--- config.mk ---
export PLATFORM = asap7
export DESIGN_NAME = pq_sort_ctrl_flat
export DESIGN_NICKNAME = d
export VERILOG_FILES = /design/src/rtl/pq_sort_ctrl_if.sv /design/src/rtl/pq_sort_ctrl.sv /design/src/flat_wrapper.sv
export SDC_FILE = /design/constraint.sdc
export NUM_CORES = 1
export LEC_CHECK = 0
export BUFFER_PORTS_ARGS = -buffer_cell BUFx2_ASAP7_75t_R
export CELL_PAD_IN_SITES_DETAIL_PLACEMENT = 1
export CELL_PAD_IN_SITES_GLOBAL_PLACEMENT = 1
export CORE_MARGIN = 1.2
export CORE_UTILIZATION = 45
export CORNER = TC
export CTS_CLUSTER_DIAMETER = 5
export DETAILED_ROUTE_END_ITERATION = 7
export GPL_TIMING_DRIVEN = 0
export PLACE_DENSITY = 0.95
export SLEW_MARGIN = 0
export SYNTH_ARGS = -nofsm -noshare
export SYNTH_HDL_FRONTEND = slang
export SYNTH_SLANG_ARGS = --single-unit
--- constraint.sdc ---
# times in ps, capacitances in fF
create_clock -name clk -period 640 [get_ports clk]
set_input_delay 160 -clock clk [delete_from_list [all_inputs] [get_ports clk]]
set_output_delay 160 -clock clk [all_outputs]
set_load 3 [all_outputs]
--- src/rtl/pq_sort_ctrl_if.sv ---
// Client handshake, status and storage-port bundle for the QuickQ sort controller.
interface pq_sort_ctrl_if #(
  parameter int unsigned DEPTH  = 16,
  parameter int unsigned KEY_W  = 16,
  parameter int unsigned DATA_W = 16
);
  localparam int unsigned AW = (DEPTH > 1) ? $clog2(DEPTH) : 1;
  localparam int unsigned CW = $clog2(DEPTH + 1);
  localparam int unsigned EW = KEY_W + DATA_W;

  // client push side
  logic              push_valid;
  logic [KEY_W-1:0]  push_key;
  logic [DATA_W-1:0] push_data;
  logic              push_ready;
  // client pop side
  logic              pop_valid;
  logic              pop_ready;
  logic [KEY_W-1:0]  head_key;
  logic [DATA_W-1:0] head_data;
  logic              head_valid;
  // control and status
  logic              flush;
  logic [CW-1:0]     count;
  logic              full;
  logic              empty;
  logic              busy;
  // storage array port
  logic [AW-1:0]     mem_raddr;
  logic [EW-1:0]     mem_rdata;
  logic              mem_we;
  logic [AW-1:0]     mem_waddr;
  logic [EW-1:0]     mem_wdata;

  // Controller side
  modport slave (
    input  push_valid, push_key, push_data, pop_valid, flush, mem_rdata,
    output push_ready, pop_ready, head_key, head_data, head_valid,
           count, full, empty, busy, mem_raddr, mem_we, mem_waddr, mem_wdata
  );

  // Client / storage side
  modport master (
    output push_valid, push_key, push_data, pop_valid, flush, mem_rdata,
    input  push_ready, pop_ready, head_key, head_data, head_valid,
           count, full, empty, busy, mem_raddr, mem_we, mem_waddr, mem_wdata
  );
endinterface

--- src/rtl/pq_sort_ctrl.sv ---
// Sorted-array priority queue controller: insertion by compare/shift, O(1) pop, flush.
// Entries live at addr 0..count-1 in ascending priority; addr count-1 is the head.
module pq_sort_ctrl #(
  parameter int unsigned DEPTH  = 16,
  parameter int unsigned KEY_W  = 16,
  parameter int unsigned DATA_W = 16,
  parameter int unsigned MODE   = 0
) (
  input  logic          clk,
  input  logic          rst,
  pq_sort_ctrl_if.slave bus
);
  localparam int unsigned AW = (DEPTH > 1) ? $clog2(DEPTH) : 1;
  localparam int unsigned CW = $clog2(DEPTH + 1);
  localparam int unsigned EW = KEY_W + DATA_W;

  localparam logic [1:0] StIdle  = 2'd0;
  localparam logic [1:0] StCmp   = 2'd1;
  localparam logic [1:0] StShift = 2'd2;
  localparam logic [1:0] StPlace = 2'd3;

  localparam logic [CW-1:0] CntOne = CW'(1);
  localparam logic [AW-1:0] IdxOne = AW'(1);

  logic [1:0]        state_q, state_d;
  logic [CW-1:0]     count_q, count_d;
  logic [AW-1:0]     idx_q, idx_d;
  logic [KEY_W-1:0]  key_q, key_d;
  logic [DATA_W-1:0] data_q, data_d;
  logic [EW-1:0]     rd_q, rd_d;

  logic              idle, is_empty, is_full;
  logic              pop_fire, push_fire, beats;
  logic [CW-1:0]     cnt_m1;
  logic [AW-1:0]     idx_m1;
  logic [KEY_W-1:0]  rd_key;

  assign idle     = (state_q == StIdle);
  assign is_empty = (count_q == '0);
  assign is_full  = (count_q == CW'(DEPTH));
  assign cnt_m1   = count_q - CntOne;
  assign idx_m1   = idx_q - IdxOne;
  assign rd_key   = bus.mem_rdata[EW-1:DATA_W];
  // Strict unsigned compare: equal keys never beat, so the newer entry lands below (FIFO ties).
  assign beats    = (MODE == 0) ? (key_q < rd_key) : (key_q > rd_key);

  // Pop outranks push in the same cycle; flush blocks both.
  assign bus.pop_ready  = idle & ~is_empty & ~bus.flush;
  assign bus.push_ready = idle & ~is_full & ~bus.pop_valid & ~bus.flush;
  assign pop_fire       = bus.pop_valid & bus.pop_ready;
  assign push_fire      = bus.push_valid & bus.push_ready;

  assign bus.head_valid = idle & ~is_empty;
  assign bus.head_key   = bus.mem_rdata[EW-1:DATA_W];
  assign bus.head_data  = bus.mem_rdata[DATA_W-1:0];
  assign bus.count      = count_q;
  assign bus.full       = is_full;
  assign bus.empty      = is_empty;
  assign bus.busy       = ~idle;

  // Storage port: head read in IDLE, neighbour read in CMP, writes only in SHIFT/PLACE.
  always_comb begin
    bus.mem_raddr = '0;
    bus.mem_we    = 1'b0;
    bus.mem_waddr = '0;
    bus.mem_wdata = '0;
    unique case (state_q)
      StIdle:  if (!is_empty) bus.mem_raddr = cnt_m1[AW-1:0];
      StCmp:   bus.mem_raddr = idx_m1;
      StShift: begin
        bus.mem_we    = 1'b1;
        bus.mem_waddr = idx_q;
        bus.mem_wdata = rd_q;
      end
      StPlace: begin
        bus.mem_we    = 1'b1;
        bus.mem_waddr = idx_q;
        bus.mem_wdata = {key_q, data_q};
      end
      default: ;
    endcase
  end

  // Next-state: insertion walks idx down from count, shifting until the new key beats a neighbour.
  always_comb begin
    state_d = state_q;
    count_d = count_q;
    idx_d   = idx_q;
    key_d   = key_q;
    data_d  = data_q;
    rd_d    = rd_q;
    case (state_q)
      StIdle: begin
        if (pop_fire) begin
          count_d = cnt_m1;
        end else if (push_fire) begin
          key_d   = bus.push_key;
          data_d  = bus.push_data;
          idx_d   = count_q[AW-1:0];
          state_d = is_empty ? StPlace : StCmp;
        end
      end
      StCmp: begin
        rd_d    = bus.mem_rdata;
        state_d = beats ? StPlace : StShift;
      end
      StShift: begin
        idx_d   = idx_m1;
        state_d = (idx_m1 == '0) ? StPlace : StCmp;
      end
      StPlace: begin
        count_d = count_q + CntOne;
        state_d = StIdle;
      end
      default: state_d = StIdle;
    endcase
    // Flush aborts any insert in progress before its PLACE.
    if (bus.flush) begin
      state_d = StIdle;
      count_d = '0;
    end
  end

  // State registers with asynchronous active-low reset.
  always_ff @(posedge clk or negedge rst) begin
    if (!rst) begin
      state_q <= StIdle;
      count_q <= '0;
      idx_q   <= '0;
      key_q   <= '0;
      data_q  <= '0;
      rd_q    <= '0;
    end else begin
      state_q <= state_d;
      count_q <= count_d;
      idx_q   <= idx_d;
      key_q   <= key_d;
      data_q  <= data_d;
      rd_q    <= rd_d;
    end
  end
endmodule
--- src/flat_wrapper.sv ---
// flat-port wrapper written by rule: the top's interface ports become plain ports
module pq_sort_ctrl_flat 
#(
  parameter int unsigned DEPTH  = 16,
  parameter int unsigned KEY_W  = 16,
  parameter int unsigned DATA_W = 16,
  parameter int unsigned MODE   = 0
)
  (clk, rst, bus_push_valid, bus_push_key, bus_push_data, bus_pop_valid, bus_flush, bus_mem_rdata, bus_push_ready, bus_pop_ready, bus_head_key, bus_head_data, bus_head_valid, bus_count, bus_full, bus_empty, bus_busy, bus_mem_raddr, bus_mem_we, bus_mem_waddr, bus_mem_wdata);
  pq_sort_ctrl_if #(.DEPTH(DEPTH), .KEY_W(KEY_W), .DATA_W(DATA_W)) bus_i ();
  input  logic clk;
  input  logic rst;
  input wire logic [$bits(bus_i.push_valid)-1:0] bus_push_valid;
  input wire logic [$bits(bus_i.push_key)-1:0] bus_push_key;
  input wire logic [$bits(bus_i.push_data)-1:0] bus_push_data;
  input wire logic [$bits(bus_i.pop_valid)-1:0] bus_pop_valid;
  input wire logic [$bits(bus_i.flush)-1:0] bus_flush;
  input wire logic [$bits(bus_i.mem_rdata)-1:0] bus_mem_rdata;
  output wire logic [$bits(bus_i.push_ready)-1:0] bus_push_ready;
  output wire logic [$bits(bus_i.pop_ready)-1:0] bus_pop_ready;
  output wire logic [$bits(bus_i.head_key)-1:0] bus_head_key;
  output wire logic [$bits(bus_i.head_data)-1:0] bus_head_data;
  output wire logic [$bits(bus_i.head_valid)-1:0] bus_head_valid;
  output wire logic [$bits(bus_i.count)-1:0] bus_count;
  output wire logic [$bits(bus_i.full)-1:0] bus_full;
  output wire logic [$bits(bus_i.empty)-1:0] bus_empty;
  output wire logic [$bits(bus_i.busy)-1:0] bus_busy;
  output wire logic [$bits(bus_i.mem_raddr)-1:0] bus_mem_raddr;
  output wire logic [$bits(bus_i.mem_we)-1:0] bus_mem_we;
  output wire logic [$bits(bus_i.mem_waddr)-1:0] bus_mem_waddr;
  output wire logic [$bits(bus_i.mem_wdata)-1:0] bus_mem_wdata;
  assign bus_i.push_valid = bus_push_valid;
  assign bus_i.push_key = bus_push_key;
  assign bus_i.push_data = bus_push_data;
  assign bus_i.pop_valid = bus_pop_valid;
  assign bus_i.flush = bus_flush;
  assign bus_i.mem_rdata = bus_mem_rdata;
  assign bus_push_ready = bus_i.push_ready;
  assign bus_pop_ready = bus_i.pop_ready;
  assign bus_head_key = bus_i.head_key;
  assign bus_head_data = bus_i.head_data;
  assign bus_head_valid = bus_i.head_valid;
  assign bus_count = bus_i.count;
  assign bus_full = bus_i.full;
  assign bus_empty = bus_i.empty;
  assign bus_busy = bus_i.busy;
  assign bus_mem_raddr = bus_i.mem_raddr;
  assign bus_mem_we = bus_i.mem_we;
  assign bus_mem_waddr = bus_i.mem_waddr;
  assign bus_mem_wdata = bus_i.mem_wdata;
  pq_sort_ctrl #(.DEPTH(DEPTH), .KEY_W(KEY_W), .DATA_W(DATA_W), .MODE(MODE)) u_core (.clk(clk), .rst(rst), .bus(bus_i));
endmodule
Word-level counts from Yosys, hierarchy flattened
Cells that the tools add are included.
{"block": "classes", "add_sub_neg": 3, "order_cmp": 1, "eq_ne": 9, "n_mux": 18, "bitwise_logic": 13, "reduce_logical": 10}
{"cell": "32-bit case mux with 2 select lines", "n": 1}
{"cell": "16-bit less-than comparator", "n": 1}
{"cell": "4-bit 2-to-1 mux", "n": 4}
{"cell": "4-bit case mux with 2 select lines", "n": 2}
{"cell": "2-bit 2-to-1 mux", "n": 5}
{"cell": "5-bit 2-to-1 mux", "n": 2}
{"cell": "5-bit case mux with 2 select lines", "n": 1}
{"cell": "3-bit inequality test, second input constant", "n": 3}
{"cell": "2-bit case mux with 4 select lines", "n": 1}
{"cell": "1-bit bitwise AND", "n": 7}
{"cell": "1-bit inverter", "n": 6}
{"cell": "3-bit AND reduction", "n": 2}
{"cell": "5-bit by 1-bit adder with 5-bit output, second input constant", "n": 1}
{"cell": "5-bit == test, second input constant", "n": 1}
{"cell": "5-bit zero test", "n": 1}
{"cell": "5-bit by 1-bit subtractor with 5-bit output, second input constant", "n": 1}
{"cell": "2-bit == test, second input constant", "n": 2}
{"cell": "4-bit zero test", "n": 1}
{"cell": "2-bit inequality test, second input constant", "n": 2}
{"cell": "2-bit AND reduction", "n": 2}
{"cell": "4-bit by 1-bit subtractor with 4-bit output, second input constant", "n": 1}
{"cell": "3-bit nonzero test", "n": 1}
{"cell": "2-bit by 1-bit == test with 1-bit output, second input constant", "n": 1}
{"cell": "2-bit zero test", "n": 1}
{"cell": "3 further kinds", "n": 4}
{"block": "totals", "regBits": 75, "inputBits": 69, "out_inout_bits": 84, "word_cells": 60}

Depth between registers and ports, before layout
Gate-level depths: netlist (run 1).
{"block": "depth", "word_depth": 10, "depth_mapped": 8, "ltp_nobuf": 6}

Worst setup path after synthesis (run 1)
No wires, ideal clock.
{"block": "synth_path", "path_kind": "input to output", "from": "input bus_flush", "to": "output bus_push_ready", "t_arrival_ps": 241.6, "required_ps": 480.0, "slack_ps": 238.4, "path_stages": 3, "n_path_buf": 1, "path_cell_list": "BUFx2 -> NOR2x1 -> AND4x1"}
{"block": "synth_between", "elab_chain_cells": 2}
{"element": "start, declared", "line_no": "flat_wrapper.sv:17", "source": "input wire logic [$bits(bus_i.flush)-1:0] bus_flush;"}
{"element": "1-bit inverter", "line_no": "pq_sort_ctrl.sv:49", "source": "assign bus.push_ready = idle & ~is_full & ~bus.pop_valid & ~bus.flush;"}
{"element": "1-bit bitwise AND", "line_no": "pq_sort_ctrl.sv:49"}
{"element": "end, declared", "line_no": "flat_wrapper.sv:19", "source": "output wire logic [$bits(bus_i.push_ready)-1:0] bus_push_ready;"}
Every way passes these cells.

Final worst setup path (run 1)
{"block": "layout_path", "from": "register u_core.state_q[0]", "to": "output bus_mem_raddr[2]"}
{"block": "layout_between", "elab_chain_cells": 2, "word_cells_on_any_way": 3, "classes_between": "1 x eq/ne; 1 x mux; 1 x reduce/logical"}
{"element": "start, declared", "line_no": "pq_sort_ctrl.sv:25", "source": "logic [1:0] state_q, state_d;"}
{"element": "start signal, assigned", "line_no": "pq_sort_ctrl.sv:127", "source": "state_q <= StIdle;"}
{"element": "start signal, assigned", "line_no": "pq_sort_ctrl.sv:134", "source": "state_q <= state_d;"}
{"element": "2-bit by 1-bit == test with 1-bit output / 2-bit zero test (equally long branches)", "line_no": "pq_sort_ctrl.sv:67", "source": "unique case (state_q)"}
{"element": "4-bit case mux with 2 select lines (*)", "line_no": "pq_sort_ctrl.sv:67"}
{"element": "end, declared", "line_no": "flat_wrapper.sv:28", "source": "output wire logic [$bits(bus_i.mem_raddr)-1:0] bus_mem_raddr;"}
Mark *: on every way between the ends. The rest lies on a longest branch, timed or not.

==> impl_metrics.tcl, run 1 <==
set metrics [dict create \
    io_buffers 151 \
    drive_above_1_share_pct 46.7 \
    overflow 0 \
    gp_congestion 0.550 \
    synth_seq_area_share_pct 42.0 \
    p_leak_uw 0.0644 \
    max_stage_delay_ps 57 \
    post_cts_resized 0 \
    fp-row-count 44 \
    rsz0062_at_grt "false" \
    critPathSlowestCell "DFFASRHQNx1" \
    vias_per_cell 6.84 \
    tritoncts "done" \
    cp-end-kind "output port" \
    synth-main-ff-cell "DFFASRHQNx1" \
    grt_max_degree 30 \
    hold_ws_ps 58.2 \
    preCtsSetupSlack_ps 210 \
    cts_setup_buffers 0 \
    grt_pass1_wl_um 2890 \
    fmax_mhz 2000 \
    synth_area_leaders "DFFASRHQNx1 42%, AO21x1 9.3%, OA211x2 6.6%" \
    async_reset_ff_share_pct 100 \
    die_area_um2 215 \
    clk_pin_slew_ps 24 \
    clock_sinks 75 \
    grt_pass1_vias 5659 \
    cts-root-buf "BUFx4" \
    start_util_pct 46.7 \
    core_um2 145 \
    criticalPathCategory "reg2out" \
    cp.required_ps 480 \
    synth_warnings 1 \
    syn_avg_cell_area_um2 0.134 \
    setup_tns_ps 0 \
    layout.nets 813 \
    drv_cap 0 \
    status "completed" \
    max-slew-margin-rel_pct 59.9 \
    critPathTopFamily "buffers and inverters" \
    drt_iter0_markers 165 \
    drc 0 \
    max_slew.worst_pin.slew_ps 128 \
    area.growth.synth_to_final_pct 28.4 \
    path_max_fanout 10 \
    routed_wl_um 1870 \
    setup_ws_ps 140 \
    dp_hpwl_um 1490 \
    ios 153 \
    synth.most_common_cell "DFFASRHQNx1" \
    cts_buffers 9 \
    worstPathCellList "BUFx3, INVx1, AND2x2, BUFx2, BUFx2, AO21x1, BUFx2" \
    dieWidth_um 14.7 \
    worst_clock_skew_ps 3.78 \
    final_util_pct 59.9 \
    n_antenna_cell 0 \
    path_buf_inv 5 \
    synth.distinct_cells 37 \
    worst_ep_arrival_time_ps 340 \
    synth_top_area_share_pct 42.0 \
    yosys-top-cells-count "75 x DFFASRHQNx1, 72 x AO21x1, 55 x BUFx2" \
    synth_area_um2 67.7 \
    insertion_delay_ps 64 \
    worstSetupStartpointType "flip-flop" \
    htreeDepth 3 \
    die_h_um 14.7 \
    fin_crit_ps 500 \
    synth-seq-cells 75 \
    track_usage_pct 10.6 \
    hold_buffers 0 \
    drv_slew 0 \
    num-fill-cells 1148 \
    clk_path_buf_depth 2 \
    fin_crit_sh_pct 78.2 \
    dr.pass1.iters 2 \
    ir_worst_vdd_mv 2.20 \
    crit_path_frequent_cell "BUFx2" \
    hold_viol_final 0 \
    vias 5728 \
    syn_inst 506 \
    post_drt_wl_per_cell_um 2.24 \
    ant_nets 0 \
    hp-class "reg2reg" \
    setup_viol 0 \
    power.density_nw_per_um2 9930 \
    yosysTopAreaCell "DFFASRHQNx1" \
]
cell type report:
cell class                      count  area (µm²)  area share, %
Clock buffer                       13        1.52           1.75
Sequential cell                    75        28.4           32.7
Tie cell                           75        3.28           3.78
Clock inverter                      3       0.248          0.285
Tap cell                           88        2.57           2.95
Buffer                             66        5.26           6.06
Timing Repair Buffer              153        11.6           13.4
Inverter                           49        2.17           2.50
Multi-Input combinational cell    315        31.8           36.5
metrics by stage:
| step | cells | instance area (µm²) | total power [µW] |
|---|---|---|---|
| 6_report | 837 | 86.9 | 863 |
| 5_1_grt | 837 | 86.9 | 895 |
| 4_1_cts | 837 | 86.9 | 864 |
| 3_5_place_dp | 821 | 85.1 | 772 |
| 3_3_place_gp | 819 | 84.5 | 757 |
| 2_1_floorplan | 580 | 70.9 | 665 |
per-layer routing:
| layer | vias up | global-route usage [%] | routed length [µm] |
|---|---|---|---|
| M1 | 2069 | - | - |
| M4 | 87 | 3.76 | 217 |
| M2 | 3164 | 22.2 | 642 |
| M3 | 408 | 22.3 | 929 |
| M6 | 0 | 0 | 0 |
| M5 | 0 | 3.35 | 84 |
| M7 | - | 0 | 0 |
cell families (layout without fill, tap and decap cells):
group,Yosys count,count (layout),share of synthesized area [%]
DFF,75,75,42.0
other,1,75,0.0646
xor gates and xnor gates,11,11,2.61
AOI/OAI and AO/OA,148,148,23.2
and+or+nand+nor,156,156,21.2
buffers and inverters,115,284,11.0
layout by cell type, fill, tap and decap left out, drive strengths merged, types with 2 or more instances in the layout:
master,instances
AOI21,2
AND5,4
TIEHI,75
BUF,232
OA22,3
XOR2,5
OAI21,4
OA21,8
OR3,5
OR2,10
AO221,2
AO32,4
OR4,5
AND2,37
XNOR2,6
INV,52
NOR2,40
DFFASRHQN,75
NAND2,45
AO22,7
AO21,72
OAI22,5
AND3,3
AND4,4
OA211,38
where the power goes:
group | switching, µW | internal (µW) | leakage, µW
logic | 257 | 227 | 0.0497
registers | 54.4 | 231 | 0.0127
clock network | 48.9 | 44.4 | 0.00214
sequential cells by signal (all words and copies together), names as in the netlist:
signal,count
u_core.idx_q,4
u_core.bus.count,5
u_core.data_q,16
u_core.rd_q,32
u_core.key_q,16
u_core.state_q,2
worst paths after layout:
path                                                       from                              end  slack, ps  cells past startpoint
worst min register to register      u_core.rd_q[31]$_DFFE_PN0P_      u_core.rd_q[31]$_DFFE_PN0P_         58                      1
worst min-delay path                u_core.rd_q[31]$_DFFE_PN0P_      u_core.rd_q[31]$_DFFE_PN0P_         58                      1
max in group asynchronous                                   rst    u_core.data_q[13]$_DFFE_PN0P_        416                      3
worst max register to register  u_core.bus.count[3]$_DFFE_PN0P_     u_core.key_q[14]$_DFFE_PN0P_        336                      7
worst max-delay path              u_core.state_q[0]$_DFFE_PN0P_                 bus_mem_raddr[2]        140                      7
min in group asynchronous                                   rst  u_core.bus.count[1]$_DFFE_PN0P_        109                      1
Power figures use the tool's default switching activity.
==> run 2: changes to the inputs <==
- CORE_UTILIZATION: 45 -> 37
- PLACE_DENSITY: 0.95 -> 0.88
- clock period: 640 -> 460 ps (I/O delays scaled with it)
==> impl_metrics.tcl, run 2 (synthesis results as in run 1) <==
set metrics [dict create \
    worst_ep_arrival_time_ps 326 \
    drv_cap 0 \
    htreeDepth 3 \
    whs_endpoint "u_core.rd_q[31]$_DFFE_PN0P_" \
    die_area_um2 254 \
    crit_path_frequent_cell "BUFx2" \
    vias 5582 \
    worst_clock_skew_ps 3.87 \
    worstPathCellList "BUFx3, INVx2, AND2x2, BUFx2, BUFx2, AO21x1, BUFx2" \
    cts-root-buf "BUFx4" \
    drv_slew 0 \
    drt_iter0_markers 108 \
    fin_crit_sh_pct 96.0 \
    crit_start "u_core.state_q[0]$_DFFE_PN0P_" \
    register_area_um2 28.4 \
    reg2reg_to "u_core.key_q[12]$_DFFE_PN0P_" \
    hold_ws_ps 59.3 \
    num-fill-cells 1286 \
    vias_per_cell 6.61 \
    final_util_pct 48.8 \
    rr_startpoint "u_core.bus.count[3]$_DFFE_PN0P_" \
    drc 0 \
    n_antenna_cell 0 \
    dieWidth_um 15.9 \
    max-slew-margin-rel_pct 62.6 \
    ir_worst_vdd_mv 3.49 \
    mostFrequentLayoutCells "206 x BUFx2, 75 x DFFASRHQNx1, 75 x TIEHIx1" \
    fp-row-count 49 \
    max_slew.worst_pin.slew_ps 120 \
    hp-class "reg2reg" \
    path_buf_inv 5 \
    worstHoldPathCells 1 \
    setup_tns_ps 0 \
    worstSetupStartpointType "flip-flop" \
    hold_buffers 0 \
    fin_crit_ps 441 \
    cp.required_ps 345 \
    status "completed" \
    area.growth.synth_to_final_pct 28.4 \
    die_h_um 15.9 \
    min-delay-start "u_core.rd_q[31]$_DFFE_PN0P_" \
    largest-register "u_core.rd_q" \
    critPathSlowestCell "DFFASRHQNx1" \
    r2r_cells 7 \
    r2r_slack_ps 157 \
    core_um2 178 \
    power.density_nw_per_um2 13700 \
    io_buffers 151 \
    cp-end-kind "output port" \
    clk_path_buf_depth 2 \
    dp_cells 831 \
    grt_pass1_vias 5689 \
    fmax_mhz 2270 \
    cts_setup_buffers 0 \
    final_common_cell "BUFx2" \
    dr.pass1.iters 4 \
    track_usage_pct 9.10 \
    grt_max_degree 31 \
    setup_viol 0 \
    clock_sinks 75 \
    cts_buffers 9 \
    path_max_fanout 10 \
    power.total_uw 1190 \
    multi_input_area_um2 31.8 \
    ant_nets 0 \
    routed_wl_um 1890 \
    max_stage_delay_ps 57 \
    insertion_delay_ps 64 \
    start_util_pct 38.0 \
    drive_above_1_share_pct 46.7 \
    post_cts_resized 0 \
    clk_pin_slew_ps 24 \
    dp_hpwl_um 1490 \
    rsz0062_at_grt "false" \
    tritoncts "done" \
    stdcell_count 845 \
    hold_viol_final 0 \
    grt_pass1_wl_um 2880 \
    ios 153 \
    critPathTopFamily "buffers and inverters" \
    criticalPathCategory "reg2out" \
    gp_congestion 0.558 \
    p_leak_uw 0.0641 \
    post_drt_wl_per_cell_um 2.23 \
    overflow 0 \
    layout.nets 813 \
    largest_reg_flops 32 \
    largestRegisters "u_core.rd_q: 32 flops, u_core.data_q: 16 flops, u_core.key_q: 16 flops" \
]
## run 2: cell types whose count changed in the layout (fill, tap and decap cells not counted), sizes merged
cell / delta
BUF: -3
INV: +1
## run 2: worst max-delay path by stage
stage	end	slack, ps	depth (start not counted)
after floorplan	bus_mem_raddr[2]	119	6
after global placement	bus_mem_raddr[2]	79	7
after detailed placement	bus_mem_raddr[2]	75	7
after CTS	bus_mem_raddr[2]	1	7
after global routing	bus_mem_raddr[2]	5	7
final	bus_mem_raddr[2]	19	7
## run 2: layer usage
| layer | wire [µm] | part of all wire (%) | vias to the layer above | track usage (%) |
|---|---|---|---|---|
| M2 | 675 | 36 | 3088 | 19.4 |
| M4 | 185 | 9.8 | 88 | 2.80 |
| M7 | 0 | 0 | - | 0 |
| M6 | 0 | 0 | 0 | 0 |
| M3 | 933 | 49 | 337 | 19.2 |
| M1 | - | - | 2067 | - |
| M5 | 92 | 4.9 | 2 | 2.93 |
## run 2: area by class of cell
cell class	count	share of cell area, %
Clock inverter	4	0.369
Tap cell	98	3.29
Buffer	66	6.06
Sequential cell	75	32.7
Inverter	49	2.52
Tie cell	75	3.78
Multi-Input combinational cell	315	36.6
Clock buffer	10	1.29
Timing Repair Buffer	153	13.4
## run 2: stage by stage
stage               instance area (µm²)  setup WS, ps
floorplan                          70.9           119
global placement                   84.8          79.0
detailed placement                 85.4          75.0
CTS                                86.9          1.37
global route                       86.9          5.25
finish                             86.9          18.6
## run 2: power breakdown
group,switching (µW),internal (µW),total [µW]
clock network,69.8,48.1,118
registers,75.4,321,396
logic,358,315,673
## run 2: worst reg2reg max path, stage delays in order (launching register included)
cell	delay, ps
DFFASRHQNx1	86
AND4x2	41
NAND2x2	16
AND5x1	48
BUFx6f	27
BUFx6f	26
AND2x2	26
AO21x1	16
==> run 3: changes to the inputs <==
- PLACE_DENSITY: 0.88 -> 0.86
==> impl_metrics.tcl, run 3 (synthesis results as in run 1) <==
set metrics [dict create \
    ant_nets 0 \
    design_area_um2 87.2 \
    gp_congestion 0.558 \
    largestRegisters "u_core.rd_q: 32 flops, u_core.data_q: 16 flops, u_core.key_q: 16 flops" \
    drv_slew 0 \
    worst_clock_skew_ps 4.15 \
    dp_hpwl_um 1500 \
    max_stage_delay_ps 57 \
    clk_pin_slew_ps 24 \
    vias_per_cell 6.55 \
    n_antenna_cell 0 \
    overflow 0 \
    vias 5538 \
    clk_path_buf_depth 2 \
    die_area_um2 254 \
    cp-end-kind "output port" \
    rr_startpoint "u_core.state_q[0]$_DFFE_PN0P_" \
    hold_viol_final 0 \
    crit_start "u_core.state_q[0]$_DFFE_PN0P_" \
    crit_path_frequent_cell "BUFx2" \
    mostFrequentLayoutCells "205 x BUFx2, 75 x DFFASRHQNx1, 75 x TIEHIx1" \
    grt_max_degree 33 \
    final_common_cell "BUFx2" \
    grt_pass1_wl_um 2880 \
    post_drt_wl_per_cell_um 2.24 \
    area.growth.synth_to_final_pct 28.9 \
    tritoncts "done" \
    dr.pass1.iters 3 \
    fin_crit_sh_pct 94.7 \
    cts-root-buf "BUFx4" \
    drive_above_1_share_pct 46.7 \
    ios 153 \
    power.total_uw 1200 \
    cp.required_ps 345 \
    max_slew.worst_pin.slew_ps 97.0 \
    layout.nets 812 \
    setup_viol 0 \
    clock_sinks 75 \
    worst_ep_arrival_time_ps 321 \
    drc 0 \
    grt_pass1_vias 5561 \
    hp-class "reg2reg" \
    start_util_pct 38.0 \
    post_cts_resized 0 \
    drv_cap 0 \
    die_h_um 15.9 \
    rsz0062_at_grt "false" \
    fmax_mhz 2290 \
    path_max_fanout 10 \
    cts_buffers 9 \
    core_um2 178 \
    worstSetupStartpointType "flip-flop" \
    largest-register "u_core.rd_q" \
    criticalPathCategory "reg2out" \
    power.density_nw_per_um2 13800 \
    io_buffers 151 \
    fp-row-count 49 \
    critPathTopFamily "buffers and inverters" \
    worstPathCellList "BUFx3, BUFx2, BUFx2, NAND2x1, OA211x2, BUFx2" \
    hold_ws_ps 58.2 \
    dieWidth_um 15.9 \
    setup_tns_ps 0 \
    p_leak_uw 0.0646 \
    place_area_um2 85.4 \
    status "completed" \
    cts_setup_buffers 0 \
    htreeDepth 3 \
    critPathSlowestCell "DFFASRHQNx1" \
    min-delay-start "u_core.rd_q[31]$_DFFE_PN0P_" \
    routed_wl_um 1890 \
    ir_worst_vdd_mv 3.06 \
    path_buf_inv 4 \
    max-slew-margin-rel_pct 69.7 \
    drt_iter0_markers 104 \
    insertion_delay_ps 64 \
    fin_crit_ps 436 \
    num-fill-cells 1281 \
    track_usage_pct 9.11 \
    largest_reg_flops 32 \
    hold_buffers 0 \
]
## run 3: changes by cell type in the layout (fill, tap and decap cells not counted), sizes merged
cell  previous run  this run
BUF            229       230
## run 3: worst reg2reg max path: stages, from the launching register on
cell and delay (ps):
DFFASRHQNx1 58, BUFx3 30, INVx1 34, AND2x2 28, BUFx2 48, BUFx2 56
NOR2x1 20, AO21x1 25
## run 3: cell type report
| cell class | count | area, µm² | area share [%] |
|---|---|---|---|
| plain buffers | 65 | 5.19 | 5.95 |
| clock buffers | 12 | 1.50 | 1.72 |
| clock inverters | 4 | 0.365 | 0.418 |
| inverters | 49 | 2.17 | 2.49 |
| multi-input cells | 315 | 31.8 | 36.4 |
| flip-flops and latches | 75 | 28.4 | 32.6 |
| well taps | 98 | 2.86 | 3.28 |
| tie cells | 75 | 3.28 | 3.76 |
| repair buffers | 153 | 11.6 | 13.4 |
## run 3: final timing paths
path	endpoint	slack, ps	depth (start not counted)
worst min register to register	u_core.rd_q[31]$_DFFE_PN0P_	58	1
worst max-delay path	bus_mem_wdata[19]	24	6
min in group asynchronous	u_core.bus.count[3]$_DFFE_PN0P_	59	1
max in group asynchronous	u_core.data_q[1]$_DFFE_PN0P_	320	2
worst max register to register	u_core.rd_q[9]$_DFFE_PN0P_	157	7
worst min-delay path	u_core.rd_q[31]$_DFFE_PN0P_	58	1
## run 3: stage by stage
| stage | std cells | utilization, % | setup slack, ps |
|---|---|---|---|
| after floorplan | 580 | - | 119 |
| after global placement | 829 | 47.7 | 79.0 |
| final | 846 | 49.0 | 24.2 |
| after global routing | 846 | 49.0 | 7.30 |
| after detailed placement | 831 | 48.0 | 73.6 |
| after CTS | 846 | 49.0 | 22.3 |
## run 3: layer usage
metal  vias up  routed length (µm)  track usage [%]
M2        3040                 676             19.2
M1        2067                   -                -
M4          88                 193             3.10
M7           -                   0                0
M6           0                   0                0
M3         343                 926             19.1
M5           0                  95             2.98
## run 3: where the power goes
| group | leakage (µW) | total [µW] | switching (µW) | internal [µW] |
|---|---|---|---|---|
| clock | 0.00236 | 138 | 73.0 | 65.0 |
| sequential | 0.0127 | 396 | 75.2 | 321 |
| combinational | 0.0496 | 670 | 356 | 314 |
